File: config.mk
export PLATFORM = ihp-sg13g2
export DESIGN_NAME = uart_transmitter
export DESIGN_NICKNAME = d
export VERILOG_FILES = /design/src/rtl/uart_pkg.sv /design/src/rtl/uart_baud_tick.sv /design/src/rtl/uart_transmitter.sv
export SDC_FILE = /design/constraint.sdc
export NUM_CORES = 1
export LEC_CHECK = 0
export BUFFER_PORTS_ARGS = -buffer_cell sg13g2_buf_2
export CAP_MARGIN = 20
export CORE_MARGIN = 17
export CORE_UTILIZATION = 59
export DETAILED_ROUTE_END_ITERATION = 16
export MAX_ROUTING_LAYER = Metal4
export PLACE_DENSITY_LB_ADDON = 0.12
export SLEW_MARGIN = 40
export SYNTH_ARGS = -nofsm -noshare
export SYNTH_HDL_FRONTEND = slang
export SYNTH_SLANG_ARGS = --single-unit
File: constraint.sdc
create_clock -name clk -period 2.1 [get_ports clk]
set_input_delay 0.21 -clock clk [delete_from_list [all_inputs] [get_ports clk]]
set_output_delay 0.21 -clock clk [all_outputs]
set_load 0.01 [all_outputs]
File: src/rtl/uart_pkg.sv
// uart_pkg: shared state encoding and line constants for the UART transmitter
package uart_pkg;
   typedef enum logic [2:0] {TX_IDLE, TX_START, TX_DATA, TX_PARITY, TX_STOP} tx_state_t;
   localparam int DATA_BITS = 8;
   localparam logic LINE_IDLE = 1'b1;
endpackage

File: src/rtl/uart_baud_tick.sv
// uart_baud_tick: bit-period counter issuing a one-cycle tick on its last count
//  clk, rst : clock and synchronous active-high reset
//  i_clr    : restart the bit period from zero
//  o_tick   : high during the last cycle of each bit period
module uart_baud_tick #(
   parameter int CLOCKS_PER_PULSE = 5208
) (
   input  logic clk,
   input  logic rst,
   input  logic i_clr,
   output logic o_tick
);
   localparam int CW = $clog2(CLOCKS_PER_PULSE);
   localparam logic [CW-1:0] LAST = CW'(CLOCKS_PER_PULSE - 1);
   logic [CW-1:0] r_cnt;
   assign o_tick = r_cnt == LAST;
   always_ff @(posedge clk)
      r_cnt <= (rst || i_clr || o_tick) ? '0 : r_cnt + 1'b1;
endmodule

File: src/rtl/uart_transmitter.sv
// uart_transmitter: serialises bytes as start, 8 data bits LSB first, optional parity, stop bits
//  clk, rst  : clock and synchronous active-high reset
//  tx_valid  : producer offers tx_data
//  tx_data   : byte to send, sampled only on the accept cycle
//  tx_ready  : transmitter idle and able to accept
//  tx        : registered serial line, idles high
//  busy      : frame in progress
//  Macro UART_TX_PARITY_EN adds a parity bit whose sense is set by PARITY_ODD.
module uart_transmitter
   import uart_pkg::*;
#(
   parameter int CLOCKS_PER_PULSE = 5208,
   parameter int STOP_BITS        = 1,
   parameter int PARITY_ODD       = 0
) (
   input  logic       clk,
   input  logic       rst,
   input  logic       tx_valid,
   input  logic [7:0] tx_data,
   output logic       tx_ready,
   output logic       tx,
   output logic       busy
);
   localparam int BW = $clog2(DATA_BITS);
   localparam logic [BW-1:0] LAST_DATA = BW'(DATA_BITS - 1);
   localparam logic [BW-1:0] LAST_STOP = BW'(STOP_BITS - 1);
   tx_state_t r_state;
   logic [DATA_BITS-1:0] r_shift;
   logic [BW-1:0] r_bit;
   logic r_tx;
   logic w_tick;
   logic w_accept;
`ifdef UART_TX_PARITY_EN
   logic r_par;
`endif
   if (CLOCKS_PER_PULSE < 2 || STOP_BITS < 1 || STOP_BITS > 2 || PARITY_ODD < 0 || PARITY_ODD > 1) begin : g_bad_params
      $error("uart_transmitter: unsupported parameter set");
   end
   assign tx_ready = (r_state == TX_IDLE) && !rst;
   assign busy     = r_state != TX_IDLE;
   assign tx       = r_tx;
   assign w_accept = tx_valid && tx_ready;
   // Clearing on accept aligns the first bit period with the start bit.
   uart_baud_tick #(.CLOCKS_PER_PULSE(CLOCKS_PER_PULSE)) u_baud (
      .clk    (clk),
      .rst    (rst),
      .i_clr  (w_accept),
      .o_tick (w_tick)
   );
   always_ff @(posedge clk) begin
      if (rst) begin
         r_state <= TX_IDLE;
         r_tx    <= LINE_IDLE;
         r_shift <= '0;
         r_bit   <= '0;
`ifdef UART_TX_PARITY_EN
         r_par   <= 1'b0;
`endif
      end else begin
         case (r_state)
            TX_IDLE: if (w_accept) begin
               r_state <= TX_START;
               r_tx    <= 1'b0;
               r_shift <= tx_data;
               r_bit   <= '0;
`ifdef UART_TX_PARITY_EN
               // Parity is taken now because the shift register is consumed bit by bit.
               r_par   <= (^tx_data) ^ (PARITY_ODD != 0);
`endif
            end
            TX_START: if (w_tick) begin
               r_state <= TX_DATA;
               r_tx    <= r_shift[0];
            end
            TX_DATA: if (w_tick) begin
               if (r_bit == LAST_DATA) begin
                  r_bit   <= '0;
`ifdef UART_TX_PARITY_EN
                  r_state <= TX_PARITY;
                  r_tx    <= r_par;
`else
                  r_state <= TX_STOP;
                  r_tx    <= LINE_IDLE;
`endif
               end else begin
                  r_bit   <= r_bit + 1'b1;
                  r_shift <= r_shift >> 1;
                  r_tx    <= r_shift[1];
               end
            end
`ifdef UART_TX_PARITY_EN
            TX_PARITY: if (w_tick) begin
               r_state <= TX_STOP;
               r_tx    <= LINE_IDLE;
            end
`endif
            TX_STOP: if (w_tick) begin
               r_bit   <= (r_bit == LAST_STOP) ? '0 : r_bit + 1'b1;
               r_state <= (r_bit == LAST_STOP) ? TX_IDLE : TX_STOP;
            end
            default: begin
               r_state <= TX_IDLE;
               r_tx    <= LINE_IDLE;
            end
         endcase
      end
   end
endmodule
; Word-level counts from Yosys, hierarchy flattened
; Cells that the tools add are included.
[totals]
register_bits = 28
in_bits = 11
word_cells = 55
[classes]
add_sub_neg = 2
n_eq_ne = 11
mux = 22
n_bitwise = 1
n_reduce_logical = 14
[op_table]
columns = operator, n
row1 = 2-to-1 mux 3 bit, 11
row2 = 2-to-1 mux 8 bit, 3
row3 = case mux 8 bit (2 select lines), 1
row4 = adder 13 x 1 -> 13 bit (second input constant), 1
row5 = == test 13 bit (second input constant), 1
row6 = case mux 3 bit (4 select lines), 1
row7 = AND reduction 4 bit, 3
row8 = case mux 3 bit (3 select lines), 1
row9 = != test 2 x 1 -> 1 bit (second input constant), 4
row10 = == test 3 bit (second input constant), 2
row11 = zero test 3 bit, 2
row12 = nonzero test 3 bit, 2
row13 = AND reduction 5 bit, 1
row14 = 2-to-1 mux 1 bit, 4
row15 = != test 2 bit (second input constant), 2
row16 = case mux 1 bit (4 select lines), 1
row17 = adder 3 x 1 -> 3 bit (second input constant), 1
row18 = == test 3 x 1 -> 1 bit (second input constant), 1
row19 = == test 3 x 2 -> 1 bit (second input constant), 1
row20 = logical AND 1 bit, 2
row21 = logical OR 1 bit, 2
row22 = nonzero test 2 bit, 1
row23 = zero test 1 bit, 1
row24 = NOT 1 bit, 1

; Logic depth before layout (Yosys ltp)
; Gate-level depths: netlist of the first run.
[logic_depth]
ltp_word = 5
depth_mapped = 8
mapped_depth_nobuf = 5

; By module
; Synthesis of the first run repeated with hierarchy kept, for this count alone.
[unflattened]
hier_cells = 193
hier_area_um2 = 3020.9
[modules_own_cells]
columns = mod, instances, cells_each, area_each_um2
row1 = uart_transmitter, 1, 125, 1856.1
row2 = uart_baud_tick, 1, 68, 1164.8

; Least setup slack after synthesis of the first run
; OpenSTA, ideal clock, no wires.
[synth_path]
path_type = reg-to-reg
startpoint = reg r_state[2]
endpoint = reg r_shift[0]
setup_time_ps = 140
arrival_ps = 1051
required_ps = 1960
path_slack_ps = 909
stages_incl_launch_ff = 9
path_buffers = 3
period_less_slack_ps = 1191
cell_sequence = dfrbpq_1 -> buf_4 -> or3_1 -> or2_1 -> and2_1 -> buf_4 -> a21o_1 -> buf_4 -> a221oi_1
[synth_via]
elab_chain_len = 5
word_cells_on_any_way = 10
cone_classes = eq/ne: 4 / mux: 1 / reduce/logical: 5
[synth_rtl]
columns = element, line_no
row1 = from (decl), uart_transmitter.sv:27  ; tx_state_t r_state;
row2 = from (signal assigned), uart_transmitter.sv:99  ; r_state <= (r_bit == LAST_STOP) ? TX_IDLE : TX_STOP;
row3 = zero test 3 bit, "uart_transmitter.sv:39, uart_transmitter.sv:60"
row4 = logical AND 1 bit, uart_transmitter.sv:39  ; assign tx_ready = (r_state == TX_IDLE) && !rst;
row5 = logical AND 1 bit, uart_transmitter.sv:42  ; assign w_accept = tx_valid && tx_ready;
row6 = != test 2 x 1 -> 1 bit (no line), -
row7 = AND reduction 4 bit (no line), -
row8 = to (signal assigned), uart_transmitter.sv:64  ; r_shift <= tx_data;
row9 = to (signal assigned), uart_transmitter.sv:87  ; r_shift <= r_shift >> 1;
row10 = to (decl), uart_transmitter.sv:28  ; logic [DATA_BITS-1:0] r_shift;
; Parallel ways exist; a longest one is shown, timed or not.
; A chain may end at the register's enable or synchronous reset.

; Final worst setup path of the first run
[layout_path]
startpoint = reg r_state[0]
endpoint = reg r_shift[5]
; Same word-level chain as after synthesis.

==> metrics.txt, run 1 <==
run status=complete, no violations; sequential share of the synthesized area=46.50%; max_slew headroom=between 80% and 90%; Bufs on Longest Clock Path=2; DRT Wirelength=~4500 µm; ant diodes=0; Finished Core Util=68.99%; Hold Buf Count CTS=0; P per Cell Area=roughly 450 nW/µm²; Layout Cells excl Fill=226; ys flop type=dfrbpq_1; Yosys warnings=1; period utilization=71.05%; initial antenna violation count=0; FP Rows=18; die width=104.7 µm; Max VDD drop=0.004406 V; drt via density=5.730; count of clock tree sinks=28; Slew Viols, Final=0; max frequency=670.2 MHz; fill cell count=between 200 and 250; DIE AREA=10,970 µm²; Worst EP required=2140 ps; number of detailed-route iterations in the first pass=4; setup bufs post-CTS=0; ANT nets after route=0; final setup fails=0; CTS buffer count=5; post-cts resize count=0; 1st-iter DRT viols=between 60 and 70; Leak Pwr=0.1029 µW; detailed placement HPWL=approximately 3500 µm; CTS tree=built; Layout Nets=239; Post-route DRC=0; largest net degree at the start of global routing=9; average size of a mapped cell=around 16 µm²; Synth Instances=183; core area=4768 µm²; Worst Path Max Fanout=8; crit-path max cell delay=230 ps; GPL Wtd Cong=approximately 0.53; Hold Fails Final Rpt=0; Tapcell Cnt=0; crit start category=flop; crit path time final=1492 ps; port bufs=13; Metal3 wire length=1795 µm; GRT overflow=0; post-synth cell types=29; Setup CP Type=reg -> reg; max-fanout violation count=0; die height=between 100 and 150 µm; placed cell count=221; CP endpoint kind=flop; first-pass GRT wire length=about 7800 µm; Skew-Pair Late Insertion Delay=200 ps; Syn Std Cell Area=2950 µm²; synthesized flop and latch total=28; num ports=14; Metal4 wire len=220 µm; max-cap violations=0; Critical Path AT=roughly 1500 ps; RSZ-0062 raised after global routing=false; wire length per cell=20.05 µm; Setup TNS=0 ps; GRT Total Usage=8.880%; CTS root buffer=buf_4; worst path cell trace=buf_1 > nor2b_1 > and2_1 > buf_1 > nand2_1 > a221oi_1; slowest CP cell=nand2_1; share of cells above drive strength 1=8.850%; worst-margin pin slew=312.0 ps; number of global-route vias before repair=1,367; via count=between 1,000 and 1,500; H-tree levels=2; Hold WC Path Type=in -> reg; cell repeated most along the worst path=buf_1; Fin Clk Skew=5.694 ps; Worst-path clk slew=50 ps; Metal2 WL=2515 µm; P&R area growth vs syn=11.50%; Starting Density=roughly 62%
==> per-stage QoR <==
| stage | cell area, µm² | hold slack [ps] | setup WS, ps | total power [µW] |
|---|---|---|---|---|
| floorplan | 3146 | 282.1 | 908.9 | 1222 |
| global placement | 3217 | 294.3 | 706.0 | 1282 |
| detailed placement | 3217 | 301.9 | 618.3 | 1296 |
| CTS | 3290 | 252.0 | 599.1 | 1495 |
| global route | 3290 | 245.8 | 484.6 | 1571 |
| finish | 3290 | 258.7 | 608.0 | 1489 |
==> per-layer routing <==
layer	vias up	share of wire, %	track usage, %
Metal1	700	-	-
Metal2	553	55	16.27
Metal3	42	40	9.452
Metal4	0	4.9	0.7191
Metal5	-	0	-
==> final timing paths <==
check                           startpoint          to  slack (ps)  cells after the start
worst max-delay path            r_state[0]  r_shift[5]         610                      6
worst min-delay path            tx_data[7]  r_shift[7]         260                      3
worst max register to register  r_state[0]  r_shift[5]         610                      6
worst min register to register  r_shift[2]  r_shift[2]         310                      2
==> worst max-delay path, delay by kind of cell (launching register included) <==
family	cells	cell delay, ps
simple gates	3	560
compound gates	1	210
buf+inv	2	370
flops	1	210
==> Yosys cell counts, types with 2 or more instances <==
cell type	n	area (µm²)
a21oi_1	8	72.58
a221oi_1	8	116.1
a22oi_1	2	21.70
and2_1	4	36.29
and4_1	2	29.03
buf_1	3	21.77
buf_2	2	18.14
buf_4	4	58.06
dfrbpq_1	28	1372
inv_1	16	87.09
mux2_1	11	199.6
nand2_1	11	79.83
nand2b_1	6	54.43
nand3_1	7	63.50
nand3b_1	2	25.40
nand4_1	3	32.66
nor2_1	31	225.0
nor2b_1	2	18.14
nor3_1	4	36.29
nor4_2	2	43.55
o21ai_1	3	27.22
or2_1	3	27.22
or3_1	3	38.10
xnor2_1	7	101.6
xor2_1	7	101.6
==> cell families (layout without fill, tap and decap cells) <==
logic type | after synthesis | in the layout | share of synthesized area, %
XOR/XNOR | 14 | 14 | 6.888
multiplexers | 11 | 11 | 6.765
AND/OR/NAND/NOR | 82 | 82 | 24.85
AO/OA/AOI/OAI | 22 | 22 | 8.485
other | 1 | 28 | 0.2460
buffers and inverters | 25 | 41 | 6.273
flip-flops | 28 | 28 | 46.50
==> power breakdown <==
group	switching (µW)	total, µW	internal (µW)
combinational	221	413	192
clock	107	195	88.1
sequential	43.9	881	837
total	372	1490	1120
==> final cells by class <==
class                           count  area [µm²]  area share [%]
Clock buffer                        5       72.58           2.206
Inverter                           16       87.09           2.648
Multi-Input combinational cell    129        1386           42.14
Sequential cell                    28        1372           41.70
Tie cell                           28       203.2           6.178
Timing Repair Buffer               20       168.7           5.130
==> state kept, by name, indices dropped and copies added, names as in the netlist <==
signal and count:
tx 1, u_baud.r_cnt 13, r_bit 3, r_shift 8, r_state 3
==> layout by cell type, fill, tap and decap left out, drive strengths merged <==
master,n
nand2b,6
or3,3
and2,4
a22oi,2
a221oi,8
nor4,3
nand3,7
tiehi,28
inv,16
and3,1
o21ai,3
a21oi,8
nor3,4
nor2,31
nand2,11
xor2,7
a21o,1
and4,2
mux2,11
xnor2,7
dfrbpq,28
or2,3
nand4,3
buf,25
nor2b,2
nand3b,2
Note: power is estimated with default switching activity, not from simulation.
==> run 2, diff against run 1 <==
==> constraint.sdc (replaced) <==
create_clock -name clk -period 1.4 [get_ports clk]
set_input_delay 0.14 -clock clk [delete_from_list [all_inputs] [get_ports clk]]
set_output_delay 0.14 -clock clk [all_outputs]
set_load 0.01 [all_outputs]
==> run 2 against run 1 <==
Effect of this change:
- maximum frequency up 17%
- wire length down 1.8%
- utilization up 0.49 points
- critical endpoint unchanged
- first-iteration DRC count up 28%
- design area up 0.72%
- die area unchanged
==> metrics.txt, run 2 (synthesis gave the netlist of run 1 again) <==
run status=complete, no violations; RSZ-0062 raised after global routing=false; num ports=14; max_slew headroom=89.61%; number of detailed-route iterations in the first pass=4; drt via density=5.629; r2r startpoint=u_baud.r_cnt[11]; Setup crit start=u_baud.r_cnt[11]; PnR worst setup slack=125.7 ps; port bufs=13; crit start category=flop; detailed placement HPWL=3502 µm; largest net degree at the start of global routing=9; max-fanout violation count=0; GRT overflow=0; max-cap violations=0; Layout Nets=approximately 240; crit path time final=1274 ps; Hold WC Path Type=in -> reg; H-tree levels=2; CTS buffer count=5; max frequency=784.7 MHz; Setup CP Type=reg -> reg; Slew Viols, Final=0; die width=104.7 µm; Starting Density=61.87%; Tapcell Cnt=0; wire length per cell=between 15 and 20 µm; Worst-path clk slew=50 ps; number of global-route vias before repair=1,354; first-pass GRT wire length=7588 µm; Critical Path AT=1320 ps; Register Area=approximately 1400 µm²; highest-count cells in the layout ignoring fill and taps=nor2_1 (31), dfrbpq_1 (28), tiehi (28); final setup fails=0; Top reg by flops=u_baud.r_cnt; slowest CP cell=a21o_1; Hold Fails Final Rpt=0; Post-route DRC=0; GRT Total Usage=between 8 and 9%; setup bufs post-CTS=0; max reg flops=13; post-cts resize count=0; P&R area growth vs syn=12.30%; fill cell count=240; CTS root buffer=buf_4; share of cells above drive strength 1=9.170%; crit-path max cell delay=about 240 ps; dpl cell area=between 3000 and 4000 µm²; Worst EP required=1440 ps; count of clock tree sinks=28; R2R Path End=r_shift[5]; CP endpoint kind=flop; GPL Wtd Cong=0.5333; pre-CTS setup slack=125.1 ps; 1st-iter DRT viols=83; Worst Path Max Fanout=7; Bufs on Longest Clock Path=2; most common cell after layout, fill and taps aside=nor2_1; Leak Pwr=between 0.1 and 0.15 µW; Hold Buf Count CTS=0; DIE AREA=around 11,000 µm²; R2R setup slack=130 ps; ant diodes=0; top flop regs=u_baud.r_cnt x13, r_shift x8; Setup TNS=0 ps; Finished Core Util=slightly below 70%; period utilization=about nine tenths; r2r worst-path depth=5; CTS tree=built; Hold Slack=118.2 ps; worst path cell trace=nand2b_1 > nor4_2 > nand3_1 > a21o_1 > a221oi_1; initial antenna violation count=0; core area=4768 µm²; worst-margin pin slew=260.6 ps; P per Cell Area=672.2 nW/µm²; Max VDD drop=0.004263 V; Critical Path End=r_shift[5]; FP Rows=18; ANT nets after route=0; Final Instance Area=3313 µm²; DRT Wirelength=4452 µm; Min-Delay Startpoint=rst; via count=between 1,000 and 1,500; area of the multi-input gates=roughly 1400 µm²; Skew-Pair Late Insertion Delay=190 ps; Fin Clk Skew=5.537 ps; die height=104.7 µm
-- run 2: changes by cell type in the layout (fill, tap and decap cells not counted), sizes merged --
cell	previous run	this run
buf	25	28
-- run 2: per-layer routing --
layer	vias up	share of wire, %	track usage (%)	wire [µm]
Metal2	569	58	17.12	2600
Metal1	704	-	-	-
Metal5	-	0	-	0
Metal4	0	2.1	0	95
Metal3	16	39	8.417	1756
-- run 2: final cells by class --
class	instances	area share (%)
clock buffers	5	2.191
repair buffers	23	5.750
multi-input cells	129	41.89
flip-flops and latches	28	41.40
inverters	16	2.629
tie cells	28	6.134
-- run 2: worst min path at each step --
stage / to / slack [ps] / depth (start not counted)
after global routing: r_state[1] / 110 / 2
after global placement: r_shift[6] / 290 / 2
final: r_state[1] / 120 / 2
after CTS: r_state[1] / 110 / 2
after floorplan: r_shift[2] / 280 / 2
after detailed placement: r_shift[0] / 300 / 2
-- run 2: through the flow --
step | instances | power [µW]
2_1_floorplan | 210 | 1834
3_3_place_gp | 224 | 1913
3_5_place_dp | 224 | 1937
4_1_cts | 229 | 2232
5_1_grt | 229 | 2354
6_report | 229 | 2227
-- run 2: critical path, delay by kind of cell, from the launching register on --
kind	cells	cell delay (ps)
DFF	1	200
AOI/OAI and AO/OA	2	430
and+or+nand+nor	3	490
-- run 2: power breakdown --
part	switching [µW]	internal, µW
logic	319	291
registers	65.0	1260
clock network	164	132
total	548	1680
==> run 3, diff against run 2 <==
==> constraint.sdc (replaced) <==
create_clock -name clk -period 1.4 [get_ports clk]
set_input_delay 0.14 -clock clk [delete_from_list [all_inputs] [get_ports clk]]
set_output_delay 0.14 -clock clk [all_outputs]
set_load 0.1 [all_outputs]
==> run 3 against run 2 <==
Effect of this change:
- combinational power increased by 25%
- largest power group unchanged
- critical endpoint is now r_shift[0]
- clock skew about the same
- clock power about the same
- setup slack improved by 23 ps
- design area unchanged
- register-to-register slack improved by 20 ps
- largest cell class unchanged
- sequential share of layout area unchanged
- via count decreased by 0.70%
- count of clock-buffer cells in the layout unchanged
- non-clock buffer count decreased by 1
- wire length increased by 1.5%
- die area unchanged
==> metrics.txt, run 3 (synthesis gave the netlist of run 1 again) <==
Skew-Pair Late Insertion Delay=200 ps; Layout Nets=241; Post-route DRC=0; switching share of total power=29.18%; Hold Slack=191.7 ps; Worst-path clk slew=50 ps; CTS tree=built; worst-margin pin slew=289.6 ps; FP Rows=18; crit start category=flop; count of clock tree sinks=28; internal power=1685 µW; fill cell count=around 230; post-cts resize count=0; clock share of power=12.3%; max_slew headroom=88.45%; Hold Buf Count CTS=0; detailed placement HPWL=3536 µm; Starting Density=61.87%; run status=complete, no violations; GRT overflow=0; Leak Pwr=0.1046 µW; crit path time final=between 1000 and 1500 ps; 1st-iter DRT viols=110; DRT Wirelength=4517 µm; top flop regs=u_baud.r_cnt x13, r_shift x8; max-cap violations=0; Max VDD drop=between 0.003 and 0.004 V; first-pass GRT wire length=between 7000 and 8000 µm; share of cells above drive strength 1=10.53%; Worst Path Max Fanout=8; GRT Total Usage=8.772%; Hold WC Path Type=in -> reg; P&R area growth vs syn=12.30%; H-tree levels=2; drt via density=5.614; max frequency=799.4 MHz; initial antenna violation count=0; Flop pwr share=a little under three fifths; core area=4768 µm²; CTS buffer count=5; num ports=14; die height=roughly 100 µm; ant diodes=0; max-fanout violation count=0; Worst EP required=1450 ps; period utilization=89.35%; Setup CP Type=reg -> reg; port bufs=13; Combinational Power Share=32.0%; Fin Clk Skew=around 5.5 ps; NetSw=694.4 µW; number of global-route vias before repair=1,316; max reg flops=13; largest net degree at the start of global routing=9; Tapcell Cnt=0; Setup TNS=0 ps; CTS root buffer=buf_4; ANT nets after route=0; Slew Viols, Final=0; P per Cell Area=718.2 nW/µm²; Critical Path AT=1300 ps; setup bufs post-CTS=0; Worst Hold Depth=3; RSZ-0062 raised after global routing=false; number of detailed-route iterations in the first pass=6; final setup fails=0; r2r worst-path depth=5; DIE AREA=10,970 µm²; most common cell after layout, fill and taps aside=nor2_1; CP endpoint kind=flop; wire length per cell=around 20 µm; Bufs on Longest Clock Path=2; via count=1,280; die width=around 100 µm; Top reg by flops=u_baud.r_cnt; highest-count cells in the layout ignoring fill and taps=nor2_1 (30), dfrbpq_1 (28), tiehi (28); Hold Fails Final Rpt=0; GPL Wtd Cong=0.5563
==> run 3: cell types whose count changed in the layout (fill, tap and decap cells not counted), sizes merged <==
cell,delta
buf,-1
==> run 3: metal layers <==
metal	wire length [µm]	vias to the layer above	track usage, %	share of wire, %
Metal1	-	701	-	-
Metal2	2760	563	17.66	61
Metal3	1701	16	8.617	38
Metal4	55	0	0.08989	1.2
Metal5	0	-	-	0
==> run 3: worst max-delay path: stages (launching register included) <==
cell	delay (ps)
dfrbpq_1	260
or3_2	240
or2_1	150
and2_1	90
a21o_1	180
a221oi_1	190
==> run 3: cell type report <==
cell class                      instances  area, µm²  share of cell area [%]
Inverter                               16      87.09                   2.629
Tie cell                               28      203.2                   6.134
Sequential cell                        28       1372                   41.40
Clock buffer                            5      72.58                   2.191
Timing Repair Buffer                   22      186.9                   5.641
Multi-Input combinational cell        129       1392                   42.00
==> run 3: through the flow <==
step | instance area, µm² | power (µW) | utilization (%) | instances | setup WS (ps)
after CTS | 3313 | 2388 | 69.48 | 228 | 128.6
final | 3313 | 2380 | 69.48 | 228 | 149.0
after detailed placement | 3241 | 2093 | 67.96 | 223 | 154.4
after global routing | 3313 | 2498 | 69.48 | 228 | 19.41
after floorplan | 3152 | 1976 | - | 210 | 25.48
after global placement | 3241 | 2066 | 67.96 | 223 | 199.4
==> run 3: final timing paths <==
path	from	to	slack [ps]
hold / removal	tx_data[7]	r_shift[7]	190
setup reg to reg	r_state[1]	r_shift[0]	150
setup / recovery	r_state[1]	r_shift[0]	150
hold reg to reg	r_shift[3]	r_shift[3]	310
==> run 3: power groups by stage <==
stage | Combinational, µW | Clock [µW] | Sequential [µW]
2_1_floorplan | 622 | 0 | 1350
3_3_place_gp | 731 | 0 | 1330
3_5_place_dp | 749 | 0 | 1340
4_1_cts | 757 | 304 | 1330
5_1_grt | 829 | 330 | 1340
6_report | 761 | 294 | 1330
